### config.mk
export PLATFORM = asap7
export DESIGN_NAME = fetch_unit
export DESIGN_NICKNAME = d
export VERILOG_FILES = /design/src/rtl/fetch_pkg.sv /design/src/rtl/fetch_queue.sv /design/src/rtl/fetch_unit.sv
export SDC_FILE = /design/constraint.sdc
export NUM_CORES = 1
export LEC_CHECK = 0
export BUFFER_PORTS_ARGS = -buffer_cell BUFx2_ASAP7_75t_R
export CAP_MARGIN = 20
export CELL_PAD_IN_SITES_DETAIL_PLACEMENT = 1
export CELL_PAD_IN_SITES_GLOBAL_PLACEMENT = 2
export CORE_ASPECT_RATIO = 0.6
export CORE_MARGIN = 1
export CORE_UTILIZATION = 35
export CORNER = WC
export CTS_CLUSTER_SIZE = 30
export DETAILED_ROUTE_END_ITERATION = 10
export PLACE_DENSITY_LB_ADDON = 0.05
export SYNTH_ARGS = -nofsm -noshare
export SYNTH_HDL_FRONTEND = slang
export SYNTH_SLANG_ARGS = --single-unit
export TNS_END_PERCENT = 1
### constraint.sdc
# times in ps, capacitances in fF
create_clock -name clk -period 880 [get_ports clk]
set_clock_uncertainty 5 [all_clocks]
set_input_delay 0 -clock clk [delete_from_list [all_inputs] [get_ports clk]]
set_output_delay 0 -clock clk [all_outputs]
set_load 1 [all_outputs]
### src/rtl/fetch_pkg.sv
// Shared types and constants for the instruction-fetch stage.
package fetch_pkg;

  typedef enum logic [1:0] {
    F_IDLE,
    F_WAIT,
    F_DRAIN
  } fetch_state_t;

  localparam logic [31:0] NOP_INSTR = 32'h0;
  localparam logic [31:0] PC_INC    = 32'd4;

  typedef struct packed {
    logic [31:0] instr;
    logic [31:0] next_pc;
  } fetch_entry_t;

endpackage

### src/rtl/fetch_queue.sv
// Small synchronous FIFO of fetched {instr, next_pc} pairs.
module fetch_queue
  import fetch_pkg::*;
#(
  parameter int QDEPTH = 2
) (
  input  logic                       clk,
  input  logic                       reset,
  input  logic                       push_i,
  input  logic                       pop_i,
  input  logic                       flush_i,
  input  fetch_entry_t               data_i,
  output logic [$clog2(QDEPTH):0]    count_o,
  output fetch_entry_t               head_o
);

  localparam int AW = $clog2(QDEPTH);
  localparam logic [AW-1:0] PTR_ONE = 1;
  localparam logic [AW:0]   CNT_ONE = 1;

  fetch_entry_t  mem_q [QDEPTH];
  logic [AW-1:0] rd_q, wr_q;
  logic [AW:0]   cnt_q;

  always_ff @(posedge clk) begin
    if (!reset) begin
      rd_q  <= '0;
      wr_q  <= '0;
      cnt_q <= '0;
    end else if (flush_i) begin
      rd_q  <= '0;
      wr_q  <= '0;
      cnt_q <= '0;
    end else begin
      if (push_i) begin
        mem_q[wr_q] <= data_i;
        wr_q        <= wr_q + PTR_ONE;
      end
      if (pop_i) begin
        rd_q <= rd_q + PTR_ONE;
      end
      unique case ({push_i, pop_i})
        2'b10:   cnt_q <= cnt_q + CNT_ONE;
        2'b01:   cnt_q <= cnt_q - CNT_ONE;
        default: cnt_q <= cnt_q;
      endcase
    end
  end

  assign count_o = cnt_q;
  assign head_o  = mem_q[rd_q];

endmodule

### src/rtl/fetch_unit.sv
// Instruction-fetch stage: PC, single-outstanding memory request FSM,
// and a small instruction queue feeding the IF/ID register.
module fetch_unit
  import fetch_pkg::*;
#(
  parameter logic [31:0] RESET_PC = 32'h0000_0000,
  parameter int          QDEPTH   = 2
) (
  input  logic        clk,
  input  logic        reset,
  output logic        imem_req,
  output logic [31:0] imem_addr,
  input  logic        imem_rvalid,
  input  logic [31:0] imem_rdata,
  input  logic        branch,
  input  logic [31:0] branch_target,
  input  logic        ifid_ready,
  output logic        ifid_valid,
  output logic [31:0] ifid_instr,
  output logic [31:0] ifid_next_pc
);

  localparam int AW = $clog2(QDEPTH);
  localparam int OW = AW + 2;
  localparam logic [OW-1:0] DEPTH = OW'(QDEPTH);

  fetch_state_t  state_q, state_d;
  logic [31:0]   pc_q, pc_d;
  logic [31:0]   req_q, req_d;
  logic [AW:0]   q_count;
  fetch_entry_t  head, entry;
  logic          push, pop, flush;
  logic          deq, issue;
  logic [OW-1:0] occ;

  assign ifid_valid = (q_count != '0);
  assign deq        = ifid_valid && ifid_ready;
  // occupancy after this cycle's response lands and head leaves
  assign occ        = OW'(q_count) + OW'(1) - OW'(deq);

  always_comb begin
    issue = 1'b0;
    if (reset && !branch) begin
      unique case (state_q)
        F_IDLE:  issue = (OW'(q_count) < DEPTH);
        F_WAIT:  issue = imem_rvalid && (occ < DEPTH);
        default: issue = 1'b0;
      endcase
    end
  end

  always_comb begin
    state_d = state_q;
    pc_d    = pc_q;
    req_d   = req_q;
    push    = 1'b0;
    pop     = deq && !branch;
    flush   = branch;
    if (issue) begin
      pc_d  = pc_q + PC_INC;
      req_d = pc_q;
    end
    if (branch) begin
      pc_d = {branch_target[31:2], 2'b00};
    end
    unique case (state_q)
      F_IDLE: begin
        if (issue) state_d = F_WAIT;
      end
      F_WAIT: begin
        if (imem_rvalid) begin
          push    = !branch;
          state_d = issue ? F_WAIT : F_IDLE;
        end else if (branch) begin
          state_d = F_DRAIN;
        end
      end
      F_DRAIN: begin
        if (imem_rvalid) state_d = F_IDLE;
      end
      default: state_d = F_IDLE;
    endcase
  end

  always_ff @(posedge clk) begin
    if (!reset) begin
      state_q <= F_IDLE;
      pc_q    <= RESET_PC;
      req_q   <= RESET_PC;
    end else begin
      state_q <= state_d;
      pc_q    <= pc_d;
      req_q   <= req_d;
    end
  end

  assign entry = '{instr: imem_rdata, next_pc: req_q + PC_INC};

  fetch_queue #(
    .QDEPTH (QDEPTH)
  ) u_q (
    .clk     (clk),
    .reset   (reset),
    .push_i  (push),
    .pop_i   (pop),
    .flush_i (flush),
    .data_i  (entry),
    .count_o (q_count),
    .head_o  (head)
  );

  assign imem_req     = issue;
  assign imem_addr    = pc_q;
  assign ifid_instr   = ifid_valid ? head.instr   : NOP_INSTR;
  assign ifid_next_pc = ifid_valid ? head.next_pc : 32'h0;

endmodule

==> results of run 1 <==
[stage by stage]
| stage | instance area [µm²] | worst slack [ps] | instances | power (W) |
|---|---|---|---|---|
| after floorplan | 145 | 371 | 1204 | 0.000366 |
| after global placement | 149 | 294 | 1343 | 0.000377 |
| after detailed placement | 149 | 293 | 1343 | 0.000378 |
| after CTS | 175 | 284 | 1606 | 0.000619 |
| after global routing | 175 | 265 | 1606 | 0.000635 |
| final | 175 | 276 | 1606 | 0.000616 |
[registers in the layout, summed over array words and instances, names as in the netlist, named ones only]
| register | flops |
|---|---|
| u_q.count_o | 2 |
| u_q.mem_q | 124 |
| req_q | 30 |
| u_q.rd_q | 1 |
| u_q.wr_q | 1 |
| state_q | 2 |
| imem_addr | 30 |
[where the power goes]
group | leakage, nW | internal [W] | switching [W]
clock | 158 | 0.000126 | 0.0000934
combinational | 1600 | 0.0000744 | 0.0000419
sequential | 536 | 0.000252 | 0.0000250
total | 2290 | 0.000453 | 0.000160
[synthesized netlist by cell type]
library cell / number
AO221x1: 2
BUFx2: 174
OAI22x1: 1
XNOR2x2: 14
OR3x1: 29
AOI21x1: 5
BUFx6f: 3
AND3x1: 38
NOR2x1: 75
OA211x2: 101
OA21x2: 43
AO22x1: 6
NAND2x1: 92
OR4x1: 33
AOI211x1: 5
DFFHQNx1: 191
AND4x1: 6
AO21x1: 137
OA31x2: 3
AND2x2: 69
NOR3x1: 4
TIELOx1: 1
INVx1: 118
OR5x1: 6
OR2x2: 11
AO32x1: 14
OAI21x1: 6
AND5x1: 1
BUFx3: 2
XOR2x2: 11
[routing by layer]
| metal | routed length (µm) | global-route usage | vias up |
|---|---|---|---|
| M2 | 1560 | 0.197 | 5972 |
| M4 | 131 | 0.0199 | 145 |
| M3 | 1620 | 0.167 | 319 |
| M6 | 0 | 0 | 0 |
| M1 | - | - | 4445 |
| M5 | 108 | 0.0204 | 0 |
| M7 | 0 | 0 | - |
[logic make-up (layout without fill, tap and decap cells)]
family / Yosys count / count (layout) / synth area share
AOI/OAI and AO/OA: 323 / 323 / 0.233
xor gates and xnor gates: 25 / 25 / 0.0277
other: 1 / 4 / 0.000302
DFF: 191 / 191 / 0.384
and+or+nand+nor: 364 / 364 / 0.227
buffers and inverters: 297 / 553 / 0.127
[timing repair]
action | in CTS | in global routing
endpoints found under the setup margin | 0 | 0
endpoints found under the hold margin | 101 | 0
setup buffers | 0 | 0
hold buffers | 231 | 0
resized for setup | 0 | 0
[layout make-up]
cell class,instances,area (µm²)
multi-input cells,712,70.7
repair buffers,403,29.6
flip-flops and latches,191,55.7
fillers,2702,236
well taps,146,4.26
clock inverters,11,2.73
clock buffers,21,6.23
inverters,118,5.18
tie cells,4,0.175
[worst max-delay path, cell delays in order (launching register included)]
cell,delay [ps]
DFFHQNx1,112
OR5x1,132
OR5x1,142
OR4x1,82
OA211x2,53
OR4x1,57
[worst max-delay path by stage]
| stage | end | depth (start not counted) | slack [ps] |
|---|---|---|---|
| after floorplan | u_q.mem_q[1][17]$_DFFE_PP_ | 8 | 371 |
| after global placement | imem_addr[30]$_SDFFE_PN0P_ | 5 | 294 |
| after detailed placement | imem_addr[30]$_SDFFE_PN0P_ | 5 | 293 |
| after CTS | imem_addr[30]$_SDFFE_PN0P_ | 5 | 284 |
| after global routing | imem_addr[30]$_SDFFE_PN0P_ | 5 | 265 |
| final | imem_addr[30]$_SDFFE_PN0P_ | 5 | 276 |
==> results_dict.tcl, run 1 <==
set metrics [dict create \
    outcome "completed" \
    core_um2 411 \
    hpwl_um 2170 \
    synth_top_area_frac 0.384 \
    path_class "flop to flop" \
    worstHoldPathType "primary input to flop" \
    viasPerCell 6.78 \
    timing.rr.end "imem_addr[30]$_SDFFE_PN0P_" \
    wl_um 3430 \
    crit_path_start_kind "flop" \
    grt_start_max_net_pins 71 \
    peakVddDrop_mv 1.45 \
    ant_nets 0 \
    powerDensity_nw_per_um2 3520 \
    r2r_start "imem_addr[2]$_SDFFE_PN0P_" \
    grt_pass1_wl_um 5420 \
    rsz0062_at_grt "false" \
    port_buffers 160 \
    hold_ws_ps 6.39 \
    cellLeakagePower_nw 2290 \
    pin_count 167 \
    layout_common_cells "BUFx2 (397), DFFHQNx1 (190), AO21x1 (137), INVx1 (117), OA211x2 (101)" \
    antennaDiodeCount 0 \
    fmax_mhz 1660 \
    synthTopCellsByArea "DFFHQNx1 (38%), BUFx2 (8.8%), AO21x1 (8.3%), OA211x2 (8.1%), NAND2x1 (5.6%)" \
    startpoint "imem_addr[2]$_SDFFE_PN0P_" \
    final_max_slew_viol_count 0 \
    ys_warn_count 1 \
    drv_cap 0 \
    dr_total_vias 10900 \
    ys_seq_area_frac 0.384 \
    tightestPinTransition_ps 245 \
    finalSetupTns_ps 0 \
    drc 0 \
    ys_types 30 \
    start_util 0.353 \
    cts_tree "built" \
    drt_iter0_markers 226 \
    routabilityCongestion 0.540 \
    syn_area_um2 145 \
    die_y_um 17.8 \
    fp.dieW_um 28.3 \
    mostFrequentLayoutCell "BUFx2" \
    period_share 0.686 \
    hold_violations 0 \
    drive_above_1_share 0.472 \
    clock_path_buffers 2 \
    dieArea_um2 502 \
    yosysTopAreaCell "DFFHQNx1" \
    cts_num_sinks 191 \
    min_to "imem_addr[24]$_SDFFE_PN0P_" \
    cts_root_buffer "BUFx8" \
    grt_usage 0.0829 \
    first_pass_iters 3 \
    min_period_ps 604 \
    reg2reg_depth 5 \
    area_delta_synth_final_pct 20.5 \
    insertion_delay_ps 116 \
    worstPathArrival_ps 702 \
    post_drt_wl_per_cell_um 2.13 \
    synth-seq-cells 191 \
    cts_buffers 17 \
    first_global_vias 10800 \
    h-tree-depth 4 \
    row_count 58 \
    nNetsFinal 1516 \
    cp_max_fo 12 \
    setup_viol 0 \
    cp_data_required_time_ps 978 \
    synthCells 1201 \
    cp-end-kind "flop" \
    fin_util 0.425 \
    hold_path_depth 5 \
    grt_overflow 0 \
    slew_headroom 0.235 \
    clk_pin_slew_worst_paths_ps 22 \
    avgSynthCellArea_um2 0.121 \
    hp-start "branch_target[24]" \
    r2r_slack_ps 276 \
]
Power figures use the tool's default switching activity.
==> inputs of run 2 (changes only) <==
Clock period 880 ps to 556 ps, I/O delays scaled along.
==> run 2 against run 1 <==
Effect of this change: hold slack got worse by 0.39 ps; clock power rose by 63%; total power rose by 60%; flip-flop and latch count did not move; via count rose by 1.1%; routed wire length rose by 1.5%; non-clock buffer count rose by 21; die area did not move; sequential power rose by 58%; maximum frequency rose by 17%; register-to-register slack got worse by 240 ps; combinational power rose by 60%; largest power group unchanged.
==> results_dict.tcl, run 2 (synthesis results as in run 1) <==
set metrics [dict create \
    cp_num_buf_inv 1 \
    cellLeakagePower_nw 2340 \
    cp_data_required_time_ps 641 \
    power_w 0.000985 \
    clk_pin_slew_worst_paths_ps 23 \
    cp_slowest_cell "OR4x1" \
    cp-end-kind "flop" \
    h-tree-depth 4 \
    cts_buffers 17 \
    nNetsFinal 1537 \
    min_period_ps 516 \
    drv_cap 0 \
    powerDensity_nw_per_um2 5610 \
    setup_ws_ps 39.7 \
    antennaDiodeCount 0 \
    finalSetupTns_ps 0 \
    cts_setup_buffers 0 \
    cp_max_fo 10 \
    path_class "flop to flop" \
    crit_path_start_kind "flop" \
    grt_pass1_wl_um 5430 \
    first_pass_iters 3 \
    cts_root_buffer "BUFx8" \
    rsz0062_at_grt "false" \
    grt_start_max_net_pins 70 \
    dpl.cell_count 1372 \
    wl_um 3480 \
    clock_path_buffers 2 \
    worstHoldPathType "primary input to flop" \
    fmax_mhz 1940 \
    placed_area_um2 151 \
    dr_wl_m4_um 136 \
    routabilityCongestion 0.544 \
    post_drt_wl_per_cell_um 2.14 \
    outcome "completed" \
    fin_cells 1627 \
    viasPerCell 6.76 \
    fp.dieW_um 28.3 \
    slew_headroom 0.174 \
    fin_area_um2 176 \
    top_register "u_q.mem_q" \
    insertion_delay_ps 116 \
    row_count 58 \
    area_delta_synth_final_pct 21.2 \
    die_y_um 17.8 \
    dpl_worst_slack_ps 43.9 \
    cp_top_family "simple AND/OR/NAND/NOR gates" \
    dieArea_um2 502 \
    dr_total_vias 11000 \
    fill_cells 2751 \
    worstPathArrival_ps 602 \
    layout_common_cells "BUFx2 (413), DFFHQNx1 (190), AO21x1 (137), INVx1 (117), OA211x2 (101)" \
    mostFrequentLayoutCell "BUFx2" \
    wl_m3_um 1630 \
    drive_above_1_share 0.479 \
    ant_nets 0 \
    hold_violations 0 \
    cts_tree "built" \
    first_global_vias 10900 \
    setup_viol 0 \
    core_um2 411 \
    start_util 0.353 \
    port_buffers 160 \
    hpwl_um 2300 \
    period_share 0.929 \
    peakVddDrop_mv 2.56 \
    cts_num_sinks 191 \
    drc 0 \
    path_cells "OR5x1 -> OR4x1 -> BUFx2 -> OR3x1 -> XOR2x2 -> AO21x1" \
    grt_overflow 0 \
    grt_usage 0.0836 \
    hold_buffers 223 \
    pin_count 167 \
    cpPeakStageDelay_ps 108 \
    post_cts_resized 0 \
    route.layer.m2.wl_um 1610 \
    tightestPinTransition_ps 264 \
    final_max_slew_viol_count 0 \
    largest_reg_flops 124 \
    drt_iter0_markers 161 \
]
run 2: changes by cell type in the layout (fill, tap and decap cells not counted), moves of 2 or more:
cell,change
CKINVDCx6p67,-2
CKINVDCx5p33,-2
BUFx2,+16
BUFx5,+4
BUFx4f,+3
run 2: path summary, 6_finish.rpt:
kind	start	end	slack [ps]	depth (start not counted)
setup / recovery	req_q[5]$_SDFFE_PN0P_	u_q.mem_q[0][31]$_DFFE_PP_	40	6
hold / removal	branch_target[24]	imem_addr[24]$_SDFFE_PN0P_	6	5
setup reg to reg	req_q[5]$_SDFFE_PN0P_	u_q.mem_q[0][31]$_DFFE_PP_	40	6
hold reg to reg	u_q.mem_q[1][54]$_DFFE_PP_	u_q.mem_q[1][54]$_DFFE_PP_	92	2
run 2: cell type report:
class,instances,area (µm²),area share
inverters,118,5.18,0.0295
clock buffers,26,7.22,0.0411
well taps,146,4.26,0.0242
clock inverters,6,1.05,0.00598
tie cells,4,0.175,0.000996
flip-flops and latches,191,55.7,0.317
multi-input cells,712,70.7,0.403
repair buffers,424,31.3,0.178
run 2: power by group:
part	switching, W	internal [W]
registers	0.0000381	0.000399
logic	0.0000685	0.000119
clock network	0.000137	0.000221
run 2: metal layers:
metal,global-route usage,share of wire
M2,0.203,0.46
M3,0.164,0.47
M4,0.0212,0.039
M5,0.0199,0.031
M6,0,0
M7,0,0
run 2: metrics by stage:
step	util	hold slack (ps)
6_report	0.427	6.00
2_1_floorplan	-	7.33
3_3_place_gp	0.368	35.3
5_1_grt	0.427	2.84
3_5_place_dp	0.368	35.5
4_1_cts	0.427	1.63
run 2: worst register-to-register path, stage by stage, from the launching register on:
cell and delay [ps]:
DFFHQNx1 86, OR5x1 88, OR4x1 108, BUFx2 70
OR3x1 52, XOR2x2 55, AO21x1 28
==> inputs of run 3 (changes only) <==
Settings changed: CORE_UTILIZATION 35 to 37, PLACE_DENSITY set to 0.89, PLACE_DENSITY_LB_ADDON 0.05 to not set.
==> run 3 against run 2 <==
Effect of this change: global-route usage is 0.56 points higher; critical path depth increased by 2; sequential share of layout area is essentially flat; core utilization rose by 2.8 points; register-to-register slack better by 2 ps.
==> results_dict.tcl, run 3 (synthesis results as in run 1) <==
set metrics [dict create \
    outcome "completed" \
    rsz0062_at_grt "false" \
    worstPathArrival_ps 603 \
    fin_cells 1620 \
    slew_headroom 0.262 \
    post_drt_wl_per_cell_um 2.18 \
    insertion_delay_ps 116 \
    clk_pin_slew_worst_paths_ps 22 \
    wl_m3_um 1690 \
    cts_setup_buffers 0 \
    tightestPinTransition_ps 236 \
    cts_tree "built" \
    powerDensity_nw_per_um2 5560 \
    mostFrequentLayoutCell "BUFx2" \
    period_share 0.925 \
    setup_viol 0 \
    seqPwrFrac 0.450 \
    antennaDiodeCount 0 \
    drv_cap 0 \
    die_y_um 17.3 \
    clock_path_buffers 2 \
    grt_usage 0.0892 \
    drt_iter0_markers 267 \
    largest_reg_flops 124 \
    first_global_vias 11200 \
    clockPowerShare 0.356 \
    min_period_ps 514 \
    grt_pass1_wl_um 5530 \
    port_buffers 160 \
    drc 0 \
    area_delta_synth_final_pct 21.1 \
    use_m2 0.209 \
    routabilityCongestion 0.559 \
    route.layer.m2.wl_um 1490 \
    dpl_worst_slack_ps 52.6 \
    timing.rr.end "imem_addr[14]$_SDFFE_PN0P_" \
    cp-end-kind "flop" \
    dieArea_um2 477 \
    h-tree-depth 4 \
    fp.dieW_um 27.6 \
    p_int_w 0.000731 \
    cellLeakagePower_nw 2340 \
    p_sw_frac 0.250 \
    hold_path_depth 4 \
    hold_violations 0 \
    grt_util_m4 0.0242 \
    layout_common_cells "BUFx2 (408), DFFHQNx1 (190), AO21x1 (137), INVx1 (117), OA211x2 (101)" \
    cts_num_sinks 191 \
    fin_area_um2 176 \
    cts_buffers 17 \
    nNetsFinal 1536 \
    p_comb_frac 0.194 \
    busiest_layer "M2" \
    path_class "flop to flop" \
    dr_wl_m4_um 237 \
    crit_path_start_kind "flop" \
    final_max_slew_viol_count 0 \
    reg2reg_depth 8 \
    hold_ws_ps 5.44 \
    peakVddDrop_mv 2.11 \
    grt_overflow 0 \
    worstHoldPathType "primary input to flop" \
    r2r_start "imem_addr[5]$_SDFFE_PN0P_" \
    placed_area_um2 151 \
    wl_um 3530 \
    hpwl_um 2340 \
    hp-start "imem_rvalid" \
    start_util 0.376 \
    setup_ws_ps 41.9 \
    cts_root_buffer "BUFx8" \
    dr_total_vias 11300 \
    finalSetupTns_ps 0 \
    p_sw_w 0.000244 \
    dpl.cell_count 1364 \
    row_count 56 \
    first_pass_iters 4 \
    core_um2 385 \
    grt_start_max_net_pins 71 \
    drive_above_1_share 0.479 \
    cp_data_required_time_ps 644 \
    grt.m3_usage 0.180 \
    r2r_slack_ps 42 \
    top_register "u_q.mem_q" \
    pin_count 167 \
    fmax_mhz 1950 \
    cp_max_fo 10 \
    min_to "state_q[0]$_SDFFE_PN0P_" \
    viasPerCell 6.98 \
    ant_nets 0 \
]
[run 3: changes by cell type in the layout (fill, tap and decap cells not counted)]
| cell | change |
|---|---|
| BUFx4f | -2 |
| INVx3 | +2 |
| BUFx3 | +2 |
| BUFx5 | -2 |
| BUFx24 | -1 |
| INVx5 | -2 |
| CKINVDCx5p33 | +1 |
| BUFx10 | +2 |
| BUFx6f | +3 |
| BUFx2 | -5 |
[run 3: what timing repair did]
item	CTS	global route
endpoints found under the hold margin	106	0
gates resized for setup	0	0
hold buffers	225	0
[run 3: worst max-delay path: stages (launching register included)]
cell and delay [ps]:
DFFHQNx1 102, OR5x1 98, BUFx2 60, OR3x1 64, OR3x1 53, OAI22x1 21
BUFx2 32, OA21x2 29, BUFx2 27
[run 3: per-layer routing]
| metal | vias to the layer above | share of wire |
|---|---|---|
| M1 | 4484 | - |
| M2 | 6127 | 0.42 |
| M3 | 550 | 0.48 |
| M4 | 149 | 0.067 |
| M5 | 0 | 0.033 |
| M6 | 0 | 0 |
| M7 | - | 0 |
[run 3: stage by stage]
step                 util  total power (W)
finish              0.456         0.000977
global placement    0.392         0.000596
global route        0.456          0.00101
detailed placement  0.392         0.000600
CTS                 0.456         0.000979
floorplan               -         0.000578
[run 3: cell type report]
| type | instances | area [µm²] |
|---|---|---|
| Tap cell | 141 | 4.11 |
| Inverter | 118 | 5.18 |
| Tie cell | 4 | 0.175 |
| Multi-Input combinational cell | 712 | 70.7 |
| Sequential cell | 191 | 55.7 |
| Clock buffer | 24 | 6.88 |
| Timing Repair Buffer | 423 | 31.4 |
| Clock inverter | 7 | 1.31 |
| Fill cell | 2582 | 210 |
[run 3: power by group through the flow]
| stage | clock [W] | sequential (W) | combinational, W |
|---|---|---|---|
| 5_1_grt | 0.000362 | 0.000442 | 0.000200 |
| 3_5_place_dp | 0 | 0.000449 | 0.000151 |
| 2_1_floorplan | 0 | 0.000445 | 0.000133 |
| 3_3_place_gp | 0 | 0.000448 | 0.000148 |
| 6_report | 0.000347 | 0.000439 | 0.000190 |
| 4_1_cts | 0.000352 | 0.000440 | 0.000188 |
[run 3: worst max-delay path by stage]
stage                                            from                    endpoint  slack, ps  depth (start not counted)
after detailed placement        req_q[5]$_SDFFE_PN0P_  u_q.mem_q[1][25]$_DFFE_PP_         53                          6
after CTS                       req_q[5]$_SDFFE_PN0P_  u_q.mem_q[1][20]$_DFFE_PP_         42                          7
after global routing      u_q.count_o[0]$_SDFFE_PP0P_                    imem_req         26                          5
final                       imem_addr[5]$_SDFFE_PN0P_  imem_addr[14]$_SDFFE_PN0P_         42                          8
after global placement          req_q[5]$_SDFFE_PN0P_  u_q.mem_q[0][25]$_DFFE_PP_         63                          6
after floorplan                 req_q[2]$_SDFFE_PN0P_  u_q.mem_q[1][17]$_DFFE_PP_         47                          8
